## config.mk

```make
export PLATFORM = asap7
export DESIGN_NAME = prold_loader
export DESIGN_NICKNAME = d
export VERILOG_FILES = /design/src/rtl/prold_loader_pkg.sv /design/src/rtl/prold_loader_byte_packer.sv /design/src/rtl/prold_loader.sv
export SDC_FILE = /design/constraint.sdc
export NUM_CORES = 1
export LEC_CHECK = 0
export BUFFER_PORTS_ARGS = -buffer_cell BUFx2_ASAP7_75t_R
export CORE_MARGIN = 1
export CORE_UTILIZATION = 50
export CORNER = WC
export CTS_CLUSTER_SIZE = 16
export DETAILED_ROUTE_END_ITERATION = 7
export GPL_TIMING_DRIVEN = 0
export PLACE_DENSITY_LB_ADDON = 0.08
export SYNTH_ARGS = -nofsm -noshare
export SYNTH_HDL_FRONTEND = slang
export SYNTH_SLANG_ARGS = --single-unit
```

## constraint.sdc

```tcl
# times in ps, capacitances in fF
create_clock -name clk -period 710 [get_ports clk]
set_input_delay 142 -clock clk [delete_from_list [all_inputs] [get_ports clk]]
set_output_delay 142 -clock clk [all_outputs]
set_load 2 [all_outputs]
```

## src/rtl/prold_loader_pkg.sv

```systemverilog
// Shared state encoding and constants for the program-load transmitter.
package prold_loader_pkg;

  typedef enum logic [2:0] {
    PROLD_S_IDLE   = 3'd0,
    PROLD_S_HEADER = 3'd1,
    PROLD_S_DATA   = 3'd2,
    PROLD_S_FLUSH  = 3'd3,
    PROLD_S_ERROR  = 3'd4,
    PROLD_S_CHECK  = 3'd5
  } prold_state_e;

  localparam int PROLD_FLUSH_CYCLES = 2;
  localparam int PROLD_BYTE_W       = 8;

endpackage

```

## src/rtl/prold_loader_byte_packer.sv

```systemverilog
// Big-endian byte-to-word packer: word_vld_o fires combinationally with the 4th accepted byte.
// Zero latency to the word strobe; never stalls, the caller gates byte_vld_i with its own ready.
module prold_byte_packer
  import prold_loader_pkg::*;
(
  input  logic                    clk,
  input  logic                    rstn,
  input  logic                    clr_i,
  input  logic                    byte_vld_i,
  input  logic [PROLD_BYTE_W-1:0] byte_dat_i,
  output logic                    word_vld_o,
  output logic [31:0]             word_o
);

  logic [1:0]  cnt_q, cnt_d;
  logic [23:0] shift_q, shift_d;

  always_comb begin
    cnt_d   = cnt_q;
    shift_d = shift_q;
    if (clr_i) begin
      cnt_d   = '0;
      shift_d = '0;
    end else if (byte_vld_i) begin
      cnt_d   = cnt_q + 2'd1;
      shift_d = {shift_q[15:0], byte_dat_i};
    end
  end

  assign word_vld_o = byte_vld_i & ~clr_i & (cnt_q == 2'd3);
  assign word_o     = {shift_q, byte_dat_i};

  always_ff @(posedge clk) begin
    if (!rstn) begin
      cnt_q   <= '0;
      shift_q <= '0;
    end else begin
      cnt_q   <= cnt_d;
      shift_q <= shift_d;
    end
  end

endmodule

```

## src/rtl/prold_loader.sv

```systemverilog
// Program loader: byte stream (length header + words) -> prold writes at consecutive PCs, 1 byte/cycle.
// Optional trailer checksum via PROLD_LOADER_CHECKSUM_EN; all outputs registered.
module prold_loader
  import prold_loader_pkg::*;
#(
  parameter int                  LEN_WORD  = 32,
  parameter int                  LEN_INST  = 32,
  parameter logic [LEN_WORD-1:0] BASE_PC   = '0,
  parameter logic [31:0]         MAX_WORDS = 32'd1024
) (
  input  logic                clk,
  input  logic                rstn,
  input  logic                start,
  input  logic                byte_valid,
  input  logic [7:0]          byte_data,
  output logic                byte_ready,
  output logic                prold_mode,
  output logic                prold_order,
  output logic [LEN_WORD-1:0] prold_pc,
  output logic [LEN_INST-1:0] prold_data,
  output logic                done,
  output logic                err
);

`ifdef PROLD_LOADER_CHECKSUM_EN
  localparam prold_state_e END_STATE = PROLD_S_CHECK;
`else
  localparam prold_state_e END_STATE = PROLD_S_FLUSH;
`endif

  prold_state_e        state_q, state_d;
  logic [31:0]         rem_q, rem_d;
  logic [LEN_WORD-1:0] pc_q, pc_d;
  logic [1:0]          flush_cnt_q, flush_cnt_d;
  logic                ready_q, ready_d, mode_q, mode_d, order_q, order_d;
  logic                done_q, done_d, err_q, err_d;
  logic [LEN_WORD-1:0] opc_q, opc_d;
  logic [LEN_INST-1:0] odata_q, odata_d;
  logic                accept, pack_vld, clr, word_vld;
  logic [31:0]         word;
`ifdef PROLD_LOADER_CHECKSUM_EN
  logic [7:0]          sum_q, sum_d;
`endif

  assign accept   = byte_valid & ready_q;
  assign pack_vld = accept & ((state_q == PROLD_S_HEADER) | (state_q == PROLD_S_DATA));

  prold_byte_packer u_packer (
    .clk        (clk),
    .rstn       (rstn),
    .clr_i      (clr),
    .byte_vld_i (pack_vld),
    .byte_dat_i (byte_data),
    .word_vld_o (word_vld),
    .word_o     (word)
  );

  always_comb begin
    state_d     = state_q;
    rem_d       = rem_q;
    pc_d        = pc_q;
    flush_cnt_d = flush_cnt_q;
    mode_d      = mode_q;
    order_d     = 1'b0;
    opc_d       = opc_q;
    odata_d     = odata_q;
    done_d      = 1'b0;
    err_d       = err_q;
    clr         = 1'b0;
`ifdef PROLD_LOADER_CHECKSUM_EN
    sum_d       = sum_q;
`endif
    case (state_q)
      PROLD_S_IDLE, PROLD_S_ERROR: begin
        if (state_q == PROLD_S_ERROR) begin
          mode_d = 1'b0;
          err_d  = 1'b1;
        end
        if (start) begin
          state_d = PROLD_S_HEADER;
          mode_d  = 1'b1;
          err_d   = 1'b0;
          clr     = 1'b1;
`ifdef PROLD_LOADER_CHECKSUM_EN
          sum_d   = '0;
`endif
        end
      end
      PROLD_S_HEADER: if (word_vld) begin
        flush_cnt_d = '0;
        if (word == 32'd0) begin
          state_d = END_STATE;
        end else if (word > MAX_WORDS) begin
          state_d = PROLD_S_ERROR;
          mode_d  = 1'b0;
          err_d   = 1'b1;
        end else begin
          state_d = PROLD_S_DATA;
          rem_d   = word;
          pc_d    = BASE_PC;
        end
      end
      PROLD_S_DATA: begin
`ifdef PROLD_LOADER_CHECKSUM_EN
        if (accept) sum_d = sum_q + byte_data;
`endif
        if (word_vld) begin
          order_d = 1'b1;
          opc_d   = pc_q;
          odata_d = LEN_INST'(word);
          pc_d    = pc_q + LEN_WORD'(4);
          rem_d   = rem_q - 32'd1;
          if (rem_q == 32'd1) state_d = END_STATE;
        end
      end
`ifdef PROLD_LOADER_CHECKSUM_EN
      PROLD_S_CHECK: if (accept) begin
        if (byte_data == sum_q) begin
          state_d = PROLD_S_FLUSH;
        end else begin
          state_d = PROLD_S_ERROR;
          mode_d  = 1'b0;
          err_d   = 1'b1;
        end
      end
`endif
      PROLD_S_FLUSH: begin
        // Keep fetch parked until the last registered memory write has landed.
        if (flush_cnt_q == 2'(PROLD_FLUSH_CYCLES - 1)) begin
          state_d = PROLD_S_IDLE;
          mode_d  = 1'b0;
          done_d  = 1'b1;
        end else begin
          flush_cnt_d = flush_cnt_q + 2'd1;
        end
      end
      default: state_d = PROLD_S_IDLE;
    endcase
    ready_d = state_d inside {PROLD_S_HEADER, PROLD_S_DATA, PROLD_S_CHECK};
  end

  always_ff @(posedge clk) begin
    if (!rstn) begin
      state_q     <= PROLD_S_IDLE;
      rem_q       <= '0;
      pc_q        <= '0;
      flush_cnt_q <= '0;
      ready_q     <= 1'b0;
      mode_q      <= 1'b0;
      order_q     <= 1'b0;
      opc_q       <= '0;
      odata_q     <= '0;
      done_q      <= 1'b0;
      err_q       <= 1'b0;
`ifdef PROLD_LOADER_CHECKSUM_EN
      sum_q       <= '0;
`endif
    end else begin
      state_q     <= state_d;
      rem_q       <= rem_d;
      pc_q        <= pc_d;
      flush_cnt_q <= flush_cnt_d;
      ready_q     <= ready_d;
      mode_q      <= mode_d;
      order_q     <= order_d;
      opc_q       <= opc_d;
      odata_q     <= odata_d;
      done_q      <= done_d;
      err_q       <= err_d;
`ifdef PROLD_LOADER_CHECKSUM_EN
      sum_q       <= sum_d;
`endif
    end
  end

  assign byte_ready  = ready_q;
  assign prold_mode  = mode_q;
  assign prold_order = order_q;
  assign prold_pc    = opc_q;
  assign prold_data  = odata_q;
  assign done        = done_q;
  assign err         = err_q;

endmodule

```

==> reports/metrics.yaml, run 1 <==
ys_seq_area_share_pct: 40.56
min_period_over_period_pct: 88.89
syn-cell-area_sq_um: 115.0
grt_pass1_vias: 7183
cell_internal_pwr_uw: 335.0
dominantRegCellSynth: "DFFHQNx1_ASAP7_75t_R"
most-common-layout-cells: "BUFx2_ASAP7_75t_R (234), DFFHQNx1_ASAP7_75t_R (160), OA211x2_ASAP7_75t_R (107)"
worstMarginPinSlew_ps: 157.9
power.total_uw: 436.5
start_util_pct: 51.23
swShare_pct: 22.79
postSynthAreaPerCell_sq_um: 0.1240
max_freq_mhz: 1585
initialDrtViolationCount: 179
clk_path_buf_depth: 2
cellPowerDensity_mw_per_mm2: 3356
dr.pass1.iters: 4
cts.sink_count: 160
comb_power_share_pct: 4.4
floorplan.die.width_um: 17.17
clkPwrFrac_pct: 46.7
io_buffer_count: 78
final_core_utilization_pct: 57.93
timing.setup.critical_path_class: "reg -> reg"
min_period_ps: 631.1
via_to_cell_ratio: 7.109
cp-end-kind: "flop"
final_antenna_violating_net_count: 0
hold_buffers: 0
sequential_cell_area_sq_um: 46.66
timing.final.hold_violations: 0
setup-tns-final_ps: 0
drc: 0
core_area_sq_um: 224.5
num-fill-cells: 1248
setup_viol: 0
grt_pass1_wl_um: 3638
num_rows: 55
clk_pin_slew_ps: 27
static_leakage_uw: 2.012
postSynthRegisterBits: 160
clk-insertion-delay-late_ps: 126
die_y_um: 17.17
cts_root_buffer: "BUFx4_ASAP7_75t_R"
seq_power_share_pct: 48.9
netlist-cell-type-count: 37
vdd.ir_drop.worst_v: 0.001558
grt_start_max_net_pins: 17
via_count: 8161
tritoncts: "done"
flow.area_growth_from_synthesis_pct: 13.07
antennaDiodeCount: 0
slew-limit-headroom_pct: 50.65
timing.final.max_slew_violations: 0
wire_per_inst_um: 2.038
yosys_warnings: 1
routabilityCongestion: 0.5714
worst_ep_arrival_time_ps: 736
post_cts_resize_count: 0
unrepaired_setup_endpoints_after_global_routing: "no"
fin_worst_skew_ps: 9.160
detailedPlacementHpwl_um: 1697
outcome: "finished clean"
multi_input_logic_area_sq_um: 51.83
die-area_sq_um: 294.7
postSynth.asyncResetShare_pct: 0
cts-buffers-inserted: 17
synth_cells: 928
drive_above_1_share_pct: 45.57
critical_path_required_ps: 815
critical_path_peak_fanout: 9
pin_count: 81
finish.net_count: 1038
layout.cells.most_common: "BUFx2_ASAP7_75t_R"
cts.htree.levels: 4
post-cts-setup-buffers: 0
globalRouteOverflowTotal: 0
groute.usage.overall_pct: 9.525
min-delay-path-class: "in -> reg"
route.final.wire_length_um: 2340
cap_violations: 0
total_switching_power_uw: 99.49
crit_path_start_kind: "flop"
metrics by stage:
stage	hold WS (ps)	area, sq um	setup slack [ps]	instances
6_report	58.47	130.1	78.89	1148
3_5_place_dp	85.46	124.0	83.99	1117
2_1_floorplan	82.94	115.1	113.8	929
3_3_place_gp	84.50	124.0	84.85	1117
4_1_cts	55.86	130.1	82.87	1148
5_1_grt	52.32	130.1	69.11	1148
metal layers:
| layer | part of all wire (%) | vias to the layer above | global-route usage [%] | wire [um] |
|---|---|---|---|---|
| M3 | 47 | 392 | 18.00 | 1093 |
| M1 | - | 3253 | - | - |
| M2 | 45 | 4447 | 24.24 | 1043 |
| M4 | 6.7 | 69 | 2.125 | 156 |
| M5 | 2.0 | 0 | 2.144 | 47 |
| M7 | 0 | - | 0 | 0 |
| M6 | 0 | 0 | 0 | 0 |
state kept, by name, indices dropped and copies added (netlist names):
signal            count
state_q               3
rem_q                32
flush_cnt_q           2
u_packer.shift_q     24
err                   1
byte_ready            1
prold_pc             30
prold_mode            1
pc_q                 30
prold_order           1
done                  1
prold_data           32
u_packer.cnt_q        2
worst max-delay path, cell delays in order (launching register included):
cell,delay (ps)
DFFHQNx1_ASAP7_75t_R,111
OR3x2_ASAP7_75t_R,84
OR5x1_ASAP7_75t_R,94
OR4x1_ASAP7_75t_R,68
BUFx6f_ASAP7_75t_R,35
OR3x2_ASAP7_75t_R,66
OR4x1_ASAP7_75t_R,65
NAND2x1_ASAP7_75t_R,17
OA211x2_ASAP7_75t_R,44
BUFx6f_ASAP7_75t_R,23
logic make-up (layout without fill, tap and decap cells):
family	after synthesis	after routing	share of synthesized area [%]
AND/OR/NAND/NOR	274	274	22.02
AO/OA/AOI/OAI	215	215	21.23
buffers and inverters	265	374	14.35
other	1	2	0.03802
XOR/XNOR	13	13	1.812
flip-flops	160	160	40.56
synth_stat cells, drive strengths merged (4+ instances only):
cell      n  area, sq um
XNOR2     4       0.6415
DFFHQN  160        46.66
AND4     25        2.552
OR4      21        2.216
OAI21    22        2.566
OA211   107        12.48
OA21     29        2.960
BUF     161        11.96
AO32      4       0.4666
XOR2      9        1.443
AOI21    21        2.449
OR3      26        2.304
AO21     23        2.012
INV     104        4.549
NAND2    97        8.486
NOR2     14        1.225
OR2      17        1.487
OR5       6       0.7436
AND3     38        3.324
AND2     24        2.158
cell type report:
class / instances / share of cell area [%]
multi-input cells: 502 / 39.85
tie cells: 2 / 0.06726
clock inverters: 10 / 1.110
plain buffers: 161 / 9.192
inverters: 104 / 3.497
well taps: 110 / 2.466
flip-flops and latches: 160 / 35.87
clock buffers: 21 / 3.576
repair buffers: 78 / 4.372
power by group through the flow:
stage | Clock, uW | Sequential [uW] | Combinational (uW)
after global routing | 212 | 213 | 20.1
after floorplan | 0 | 221 | 14.3
final | 204 | 213 | 19.4
after CTS | 205 | 213 | 19.3
after global placement | 0 | 221 | 19.2
after detailed placement | 0 | 221 | 19.3
final timing paths:
path / end / slack [ps] / start / cells after the start
setup / recovery: pc_q[26] / 79 / pc_q[2] / 9
hold / removal: prold_order / 58 / rstn / 2
setup reg to reg: pc_q[26] / 79 / pc_q[2] / 9
hold reg to reg: done / 84 / flush_cnt_q[1] / 1
Note: power is estimated with default switching activity, not from simulation.
==> inputs of run 2 (changes only) <==
--- a/config.mk
+++ b/config.mk
@@ -5,9 +5,12 @@
 export SDC_FILE = /design/constraint.sdc
 export NUM_CORES = 1
 export LEC_CHECK = 0
+export ABC_AREA = 1
 export BUFFER_PORTS_ARGS = -buffer_cell BUFx2_ASAP7_75t_R
+export CELL_PAD_IN_SITES_DETAIL_PLACEMENT = 0
+export CELL_PAD_IN_SITES_GLOBAL_PLACEMENT = 2
 export CORE_MARGIN = 1
-export CORE_UTILIZATION = 50
+export CORE_UTILIZATION = 39
 export CORNER = WC
 export CTS_CLUSTER_SIZE = 16
 export DETAILED_ROUTE_END_ITERATION = 7
==> reports/metrics.yaml, run 2 <==
synth_area_leaders: "DFFHQNx1_ASAP7_75t_R (36%), OA21x2_ASAP7_75t_R (16%), NOR2x1_ASAP7_75t_R (6.6%)"
max_freq_mhz: 1830  # +15%
min_period_ps: 546.4  # -84.69 ps
drive_above_1_share_pct: 38.10  # -7.5 points
clk_path_buf_depth: 2  # unchanged
final_core_utilization_pct: 44.60  # -13 points
route.final.wire_length_um: 2986  # +28%
hold_buffers: 0  # unchanged
fin_worst_skew_ps: 9.124  # -0.03607 ps
timing.final.max_slew_violations: 0  # unchanged
timing.final.hold_violations: 0  # unchanged
min-delay-path-class: "in -> reg"
post-cts-setup-buffers: 0  # unchanged
clk_pin_slew_ps: 26  # about the same
cts.sink_count: 160  # unchanged
cts-buffers-inserted: 17  # unchanged
flow.area_growth_from_synthesis_pct: 12.45
min_period_over_period_pct: 76.96  # -12 points
die_y_um: 20.32  # +18%
most-common-layout-cells: "OA21x2_ASAP7_75t_R (201), INVx1_ASAP7_75t_R (166), DFFHQNx1_ASAP7_75t_R (160)"
grt_start_max_net_pins: 17  # unchanged
syn-cell-area_sq_um: 130.9  # +14%
cap_violations: 0  # unchanged
antennaDiodeCount: 0  # unchanged
critical_path_peak_fanout: 8  # -1
yosys_warnings: 1  # unchanged
synth.largest_area_cell: "DFFHQNx1_ASAP7_75t_R"
globalRouteOverflowTotal: 0  # unchanged
cp-end-kind: "flop"
postSynthAreaPerCell_sq_um: 0.1204  # -2.9%
clk-insertion-delay-late_ps: 128  # +2 ps
cts_root_buffer: "BUFx4_ASAP7_75t_R"
post-synth-top-count-cell: "OA21x2_ASAP7_75t_R"
netlist-cell-type-count: 31  # -16%
core_area_sq_um: 330.2  # +47%
grt_pass1_wl_um: 4498  # +24%
slew-limit-headroom_pct: 57.99  # +7.3 points
via_count: 9079  # +11%
crit_path_start_kind: "flop"
critical_path_required_ps: 814  # about the same
layout.cells.most_common: "OA21x2_ASAP7_75t_R"
wire_per_inst_um: 2.243  # +10%
cts.htree.levels: 4  # unchanged
io_buffer_count: 77  # -1.3%
dr.pass1.iters: 3  # -1
unrepaired_setup_endpoints_after_global_routing: "no"
final_antenna_violating_net_count: 0  # unchanged
setup-tns-final_ps: 0  # unchanged
post_cts_resize_count: 0  # unchanged
num_rows: 67  # +22%
synth.top_cells.by_count: "OA21x2_ASAP7_75t_R (201), INVx1_ASAP7_75t_R (166), DFFHQNx1_ASAP7_75t_R (160)"
outcome: "finished clean"
die-area_sq_um: 413.0  # +40%
via_to_cell_ratio: 6.821  # -4.0%
synth_top_area_share_pct: 35.63  # -4.9 points
postSynthRegisterBits: 160  # unchanged
cellPowerDensity_mw_per_mm2: 3235  # -3.6%
vdd.ir_drop.worst_v: 0.001357  # -13%
detailedPlacementHpwl_um: 2223  # +31%
dominantRegCellSynth: "DFFHQNx1_ASAP7_75t_R"
postSynth.asyncResetShare_pct: 0  # unchanged
pin_count: 81  # unchanged
finish.net_count: 1197  # +15%
floorplan.die.width_um: 20.32  # +18%
timing.setup.critical_path_class: "reg -> reg"
ys_seq_area_share_pct: 35.63  # -4.9 points
groute.usage.overall_pct: 8.848  # -0.68 points
drc: 0  # unchanged
setup_viol: 0  # unchanged
worst_ep_arrival_time_ps: 650  # -86 ps
routabilityCongestion: 0.5449  # -4.6%
static_leakage_uw: 2.197  # +9.2%
start_util_pct: 39.66  # -12 points
initialDrtViolationCount: 117  # -35%
synth_cells: 1088  # +17%
grt_pass1_vias: 8215  # +14%
tritoncts: "done"
worstMarginPinSlew_ps: 134.4  # -23.49 ps
run 2: cell count changes after synthesis, sizes merged, moves of 22 or more:
cell / before / now
OAI21: 22 / 51
NAND3: 0 / 29
INV: 104 / 170
NOR2: 14 / 101
AOI21: 21 / 66
OA21: 29 / 201
BUF: 161 / 62
OA211: 107 / 3
AND2: 24 / 46
run 2: final cells by class:
type,instances,area (sq um)
buffer,62,5.045
clock buffer,26,6.240
clock inverter,5,0.4957
fill,1836,182.9
inverter,170,7.509
multi-input combinational,695,71.69
sequential,160,46.66
tap,134,3.907
tie,2,0.08748
timing repair buffer,77,5.613
run 2: final timing paths:
kind	start	end	cells after the start	slack, ps
max	pc_q[2]	pc_q[12]	9	164
min	start	state_q[2]	3	52
max reg2reg	pc_q[2]	pc_q[12]	9	164
min reg2reg	flush_cnt_q[0]	flush_cnt_q[0]	1	76
run 2: report_power, final:
part           leakage (uW)  internal (uW)  switching (uW)
registers             0.402            212           0.911
logic                  1.65           8.91            15.5
clock network         0.141            151            85.9
total                  2.20            372             102
run 2: cell families after synthesis:
family / Yosys count / share of synthesized area, %
buffers and inverters: 232 / 9.587
DFF: 160 / 35.63
AOI/OAI and AO/OA: 349 / 28.45
xor gates and xnor gates: 20 / 2.450
and+or+nand+nor: 326 / 23.85
other: 1 / 0.03340
run 2: through the flow:
stage | instance area (sq um) | power [uW] | hold WS [ps] | worst slack (ps) | instances
2_1_floorplan | 131.0 | 240.9 | 74.65 | 237.8 | 1089
3_3_place_gp | 140.5 | 247.0 | 76.31 | 142.0 | 1300
3_5_place_dp | 140.5 | 247.0 | 76.96 | 142.1 | 1300
4_1_cts | 147.2 | 480.1 | 45.80 | 160.0 | 1331
5_1_grt | 147.2 | 487.2 | 46.30 | 133.9 | 1331
6_report | 147.2 | 476.4 | 52.16 | 163.6 | 1331
run 2: worst max-delay path, cell delays in order (launching register included):
cell and delay [ps]:
DFFHQNx1_ASAP7_75t_R 98, NOR2x1_ASAP7_75t_R 56, NAND2x1_ASAP7_75t_R 45, NOR2x1_ASAP7_75t_R 55
NAND2x2_ASAP7_75t_R 63, NOR2x1_ASAP7_75t_R 56, INVx1_ASAP7_75t_R 42, AND3x1_ASAP7_75t_R 44
AND2x2_ASAP7_75t_R 29, OA21x2_ASAP7_75t_R 30
run 2: metal layers:
layer / up-vias / GRT usage (%) / part of all wire, % / routed length [um]
M3: 281 / 17.27 / 47 / 1392
M4: 50 / 1.909 / 4.9 / 146
M6: 0 / 0 / 0 / 0
M2: 5067 / 22.02 / 47 / 1397
M7: - / 0 / 0 / 0
M5: 0 / 1.853 / 1.6 / 49
M1: 3681 / - / - / -
==> inputs of run 3 (changes only) <==
--- a/config.mk
+++ b/config.mk
@@ -5,12 +5,12 @@
 export SDC_FILE = /design/constraint.sdc
 export NUM_CORES = 1
 export LEC_CHECK = 0
-export ABC_AREA = 1
+export ABC_AREA = 0
 export BUFFER_PORTS_ARGS = -buffer_cell BUFx2_ASAP7_75t_R
 export CELL_PAD_IN_SITES_DETAIL_PLACEMENT = 0
 export CELL_PAD_IN_SITES_GLOBAL_PLACEMENT = 2
 export CORE_MARGIN = 1
-export CORE_UTILIZATION = 39
+export CORE_UTILIZATION = 35
 export CORNER = WC
 export CTS_CLUSTER_SIZE = 16
 export DETAILED_ROUTE_END_ITERATION = 7
==> constraint.sdc (replaced) <==
# times in ps, capacitances in fF
create_clock -name clk -period 480 [get_ports clk]
set_input_delay 96 -clock clk [delete_from_list [all_inputs] [get_ports clk]]
set_output_delay 96 -clock clk [all_outputs]
set_load 2 [all_outputs]
==> reports/metrics.yaml, run 3 (synthesized netlist as in run 1, its figures left out) <==
outcome: "complete, but fails checks"
failing_checks: "setup timing"
io_buffer_count: 78  # +1.3%
crit_path_start_kind: "flop"
flow.area_growth_from_synthesis_pct: 22.07
slew-limit-headroom_pct: 48.52  # -9.5 points
cp_common_cell: "OR4x1_ASAP7_75t_R"
static_leakage_uw: 2.302  # +4.8%
via_count: 8547  # -5.9%
fin_worst_skew_ps: 9.478  # +0.3547 ps
tritoncts: "done"
grt_pass1_vias: 7569  # -7.9%
comb_power_share_pct: 5.4  # about the same
globalRouteOverflowTotal: 0  # unchanged
unrepaired_setup_endpoints_after_global_routing: "yes"
worstMarginPinSlew_ps: 164.8  # +30.31 ps
cts_root_buffer: "BUFx4_ASAP7_75t_R"
num-fill-cells: 1776  # -3.3%
layout.cells.most_common: "BUFx2_ASAP7_75t_R"
critical_path_required_ps: 587  # -227 ps
dr.pass1.iters: 3  # unchanged
die_y_um: 20.13  # -0.95%
min_period_over_period_pct: 115.2  # +38 points
cap_violations: 0  # unchanged
final.hold.worst_slack_ps: 13.43  # -38.74 ps
cell_internal_pwr_uw: 526.6  # +42%
multi_input_logic_area_sq_um: 53.19  # -26%
cellPowerDensity_mw_per_mm2: 4806  # +49%
topmost_layer_with_routed_signal_wires: "M5"
clkPwrFrac_pct: 47.9  # -1.9 points
cts.sink_count: 160  # unchanged
route.final.wire_length_um: 2873  # -3.8%
cts-buffers-inserted: 17  # unchanged
die-area_sq_um: 405.2  # -1.9%
routabilityCongestion: 0.5388  # -1.1%
cp-end-kind: "flop"
final_antenna_violating_net_count: 0  # unchanged
timing.setup.critical_path_class: "reg -> reg"
groute.usage.overall_pct: 8.496  # -0.35 points
critical_path_peak_fanout: 6  # -2
swShare_pct: 21.63  # +0.16 points
antennaDiodeCount: 0  # unchanged
pin_count: 81  # unchanged
post_layout_nonfiller_instances: 1247  # -6.3%
via_to_cell_ratio: 6.854  # +0.48%
num_rows: 66  # -1.5%
total_switching_power_uw: 146.0  # +43%
largest_stage_delay_worst_path_ps: 88  # -10 ps
drc: 0  # unchanged
critical_path.cell_chain: "OR4x1 -> OR5x1 -> OR4x1 -> OR3x2 -> OR4x1 -> XOR2x2 -> AND2x4"
floorplan.die.width_um: 20.13  # -0.95%
place_ws_ps: -146.9  # -288.9 ps
grt_start_max_net_pins: 17  # unchanged
placed_cells_incl_taps: 1139  # -12%
detail_route.wirelength.m2_um: 1267  # -9.3%
min-delay-path-class: "in -> reg"
min_period_ps: 552.7  # +6.312 ps
initialDrtViolationCount: 143  # +22%
seq_power_share_pct: 46.7  # +1.9 points
cts.htree.levels: 4  # unchanged
vdd.ir_drop.worst_v: 0.001926  # +42%
timing.final.hold_violations: 0  # unchanged
finish.net_count: 1115  # -6.9%
drive_above_1_share_pct: 50.67  # +13 points
sequential_cell_area_sq_um: 46.66  # unchanged
worst_ep_arrival_time_ps: 660  # +10 ps
grt_pass1_wl_um: 4235  # -5.8%
wire_per_inst_um: 2.304  # +2.7%
most-common-layout-cells: "BUFx2_ASAP7_75t_R (262), DFFHQNx1_ASAP7_75t_R (160), OA211x2_ASAP7_75t_R (107)"
setup_viol: 37  # +37
cell_type_of_the_slowest_stage_on_the_worst_timing_path: "DFFHQNx1_ASAP7_75t_R"
clk_pin_slew_ps: 25  # about the same
clk_path_buf_depth: 2  # unchanged
final_core_utilization_pct: 43.56  # -1.0 points
start_util_pct: 35.69  # -4.0 points
layout_setup_ws_ps: -72.74  # -236.3 ps
detailedPlacementHpwl_um: 1958  # -12%
core_area_sq_um: 322.4  # -2.4%
timing.final.max_slew_violations: 0  # unchanged
clk-insertion-delay-late_ps: 128  # about the same
max_freq_mhz: 1809  # -1.1%
m3_length_um: 1403  # +0.79%
m4_wirelength_um: 149  # +2.1%
==> run 3: cell types whose count changed in the layout (fill, tap and decap cells not counted), moves of 29 or more <==
| cell | before | now |
|---|---|---|
| BUFx2_ASAP7_75t_R | 128 | 262 |
| INVx1_ASAP7_75t_R | 166 | 103 |
| AOI21x1_ASAP7_75t_R | 66 | 21 |
| OAI21x1_ASAP7_75t_R | 51 | 22 |
| NAND3x1_ASAP7_75t_R | 29 | 0 |
| OA21x2_ASAP7_75t_R | 201 | 30 |
| OA211x2_ASAP7_75t_R | 3 | 107 |
| NOR2x1_ASAP7_75t_R | 99 | 13 |
==> run 3: path summary, 6_finish.rpt <==
| kind | startpoint | slack [ps] | depth (start not counted) | to |
|---|---|---|---|---|
| min reg2reg | flush_cnt_q[1] | 88 | 1 | done |
| min | rstn | 13 | 2 | prold_order |
| max | pc_q[6] | -73 | 7 | pc_q[29] |
| max reg2reg | pc_q[6] | -73 | 7 | pc_q[29] |
==> run 3: repair_timing <==
action	in CTS	in global routing
endpoints found under the setup margin	126	105
pin swaps	37	47
hold endpoints to repair	0	0
setup buffers	51	32
hold buffers	0	0
cloned	6	3
gates resized for setup	66	46
==> run 3: final cells by class <==
class                      instances  area share, %
buffer                           147          8.732
clock buffer                      24          3.925
clock inverter                     7         0.4672
inverter                         104          3.250
multi-input combinational        504          37.88
sequential                       160          33.23
tap                              132          2.741
tie                                2        0.06230
timing repair buffer             167          9.719
==> run 3: power by group through the flow <==
stage	sequential [uW]	clock [uW]	combinational, uW
after global routing	315	339	38.3
after floorplan	326	0	20.8
after global placement	326	0	28.8
after detailed placement	326	0	28.7
final	315	323	36.5
after CTS	315	328	34.8
==> run 3: metrics by stage <==
stage / total power, uW / setup TNS [ps] / instance area (sq um)
6_report: 674.9 / -848.5 / 140.4
5_1_grt: 692.3 / -1303 / 140.4
3_5_place_dp: 355.2 / -11086 / 124.9
3_3_place_gp: 355.3 / -11061 / 124.9
2_1_floorplan: 346.9 / -717.2 / 115.4
4_1_cts: 678.0 / -639.6 / 136.8
==> run 3: worst max-delay path: cells and delay by family, from the launching register on <==
family | cells | cell delay [ps]
AND/OR/NAND/NOR | 6 | 392
XOR/XNOR | 1 | 52
flip-flops | 1 | 88
==> run 3: layer usage <==
| metal | up-vias | track usage (%) |
|---|---|---|
| M1 | 3409 | - |
| M4 | 58 | 2.061 |
| M6 | 0 | 0 |
| M2 | 4756 | 20.15 |
| M7 | - | 0 |
| M5 | 0 | 1.890 |
| M3 | 324 | 17.17 |
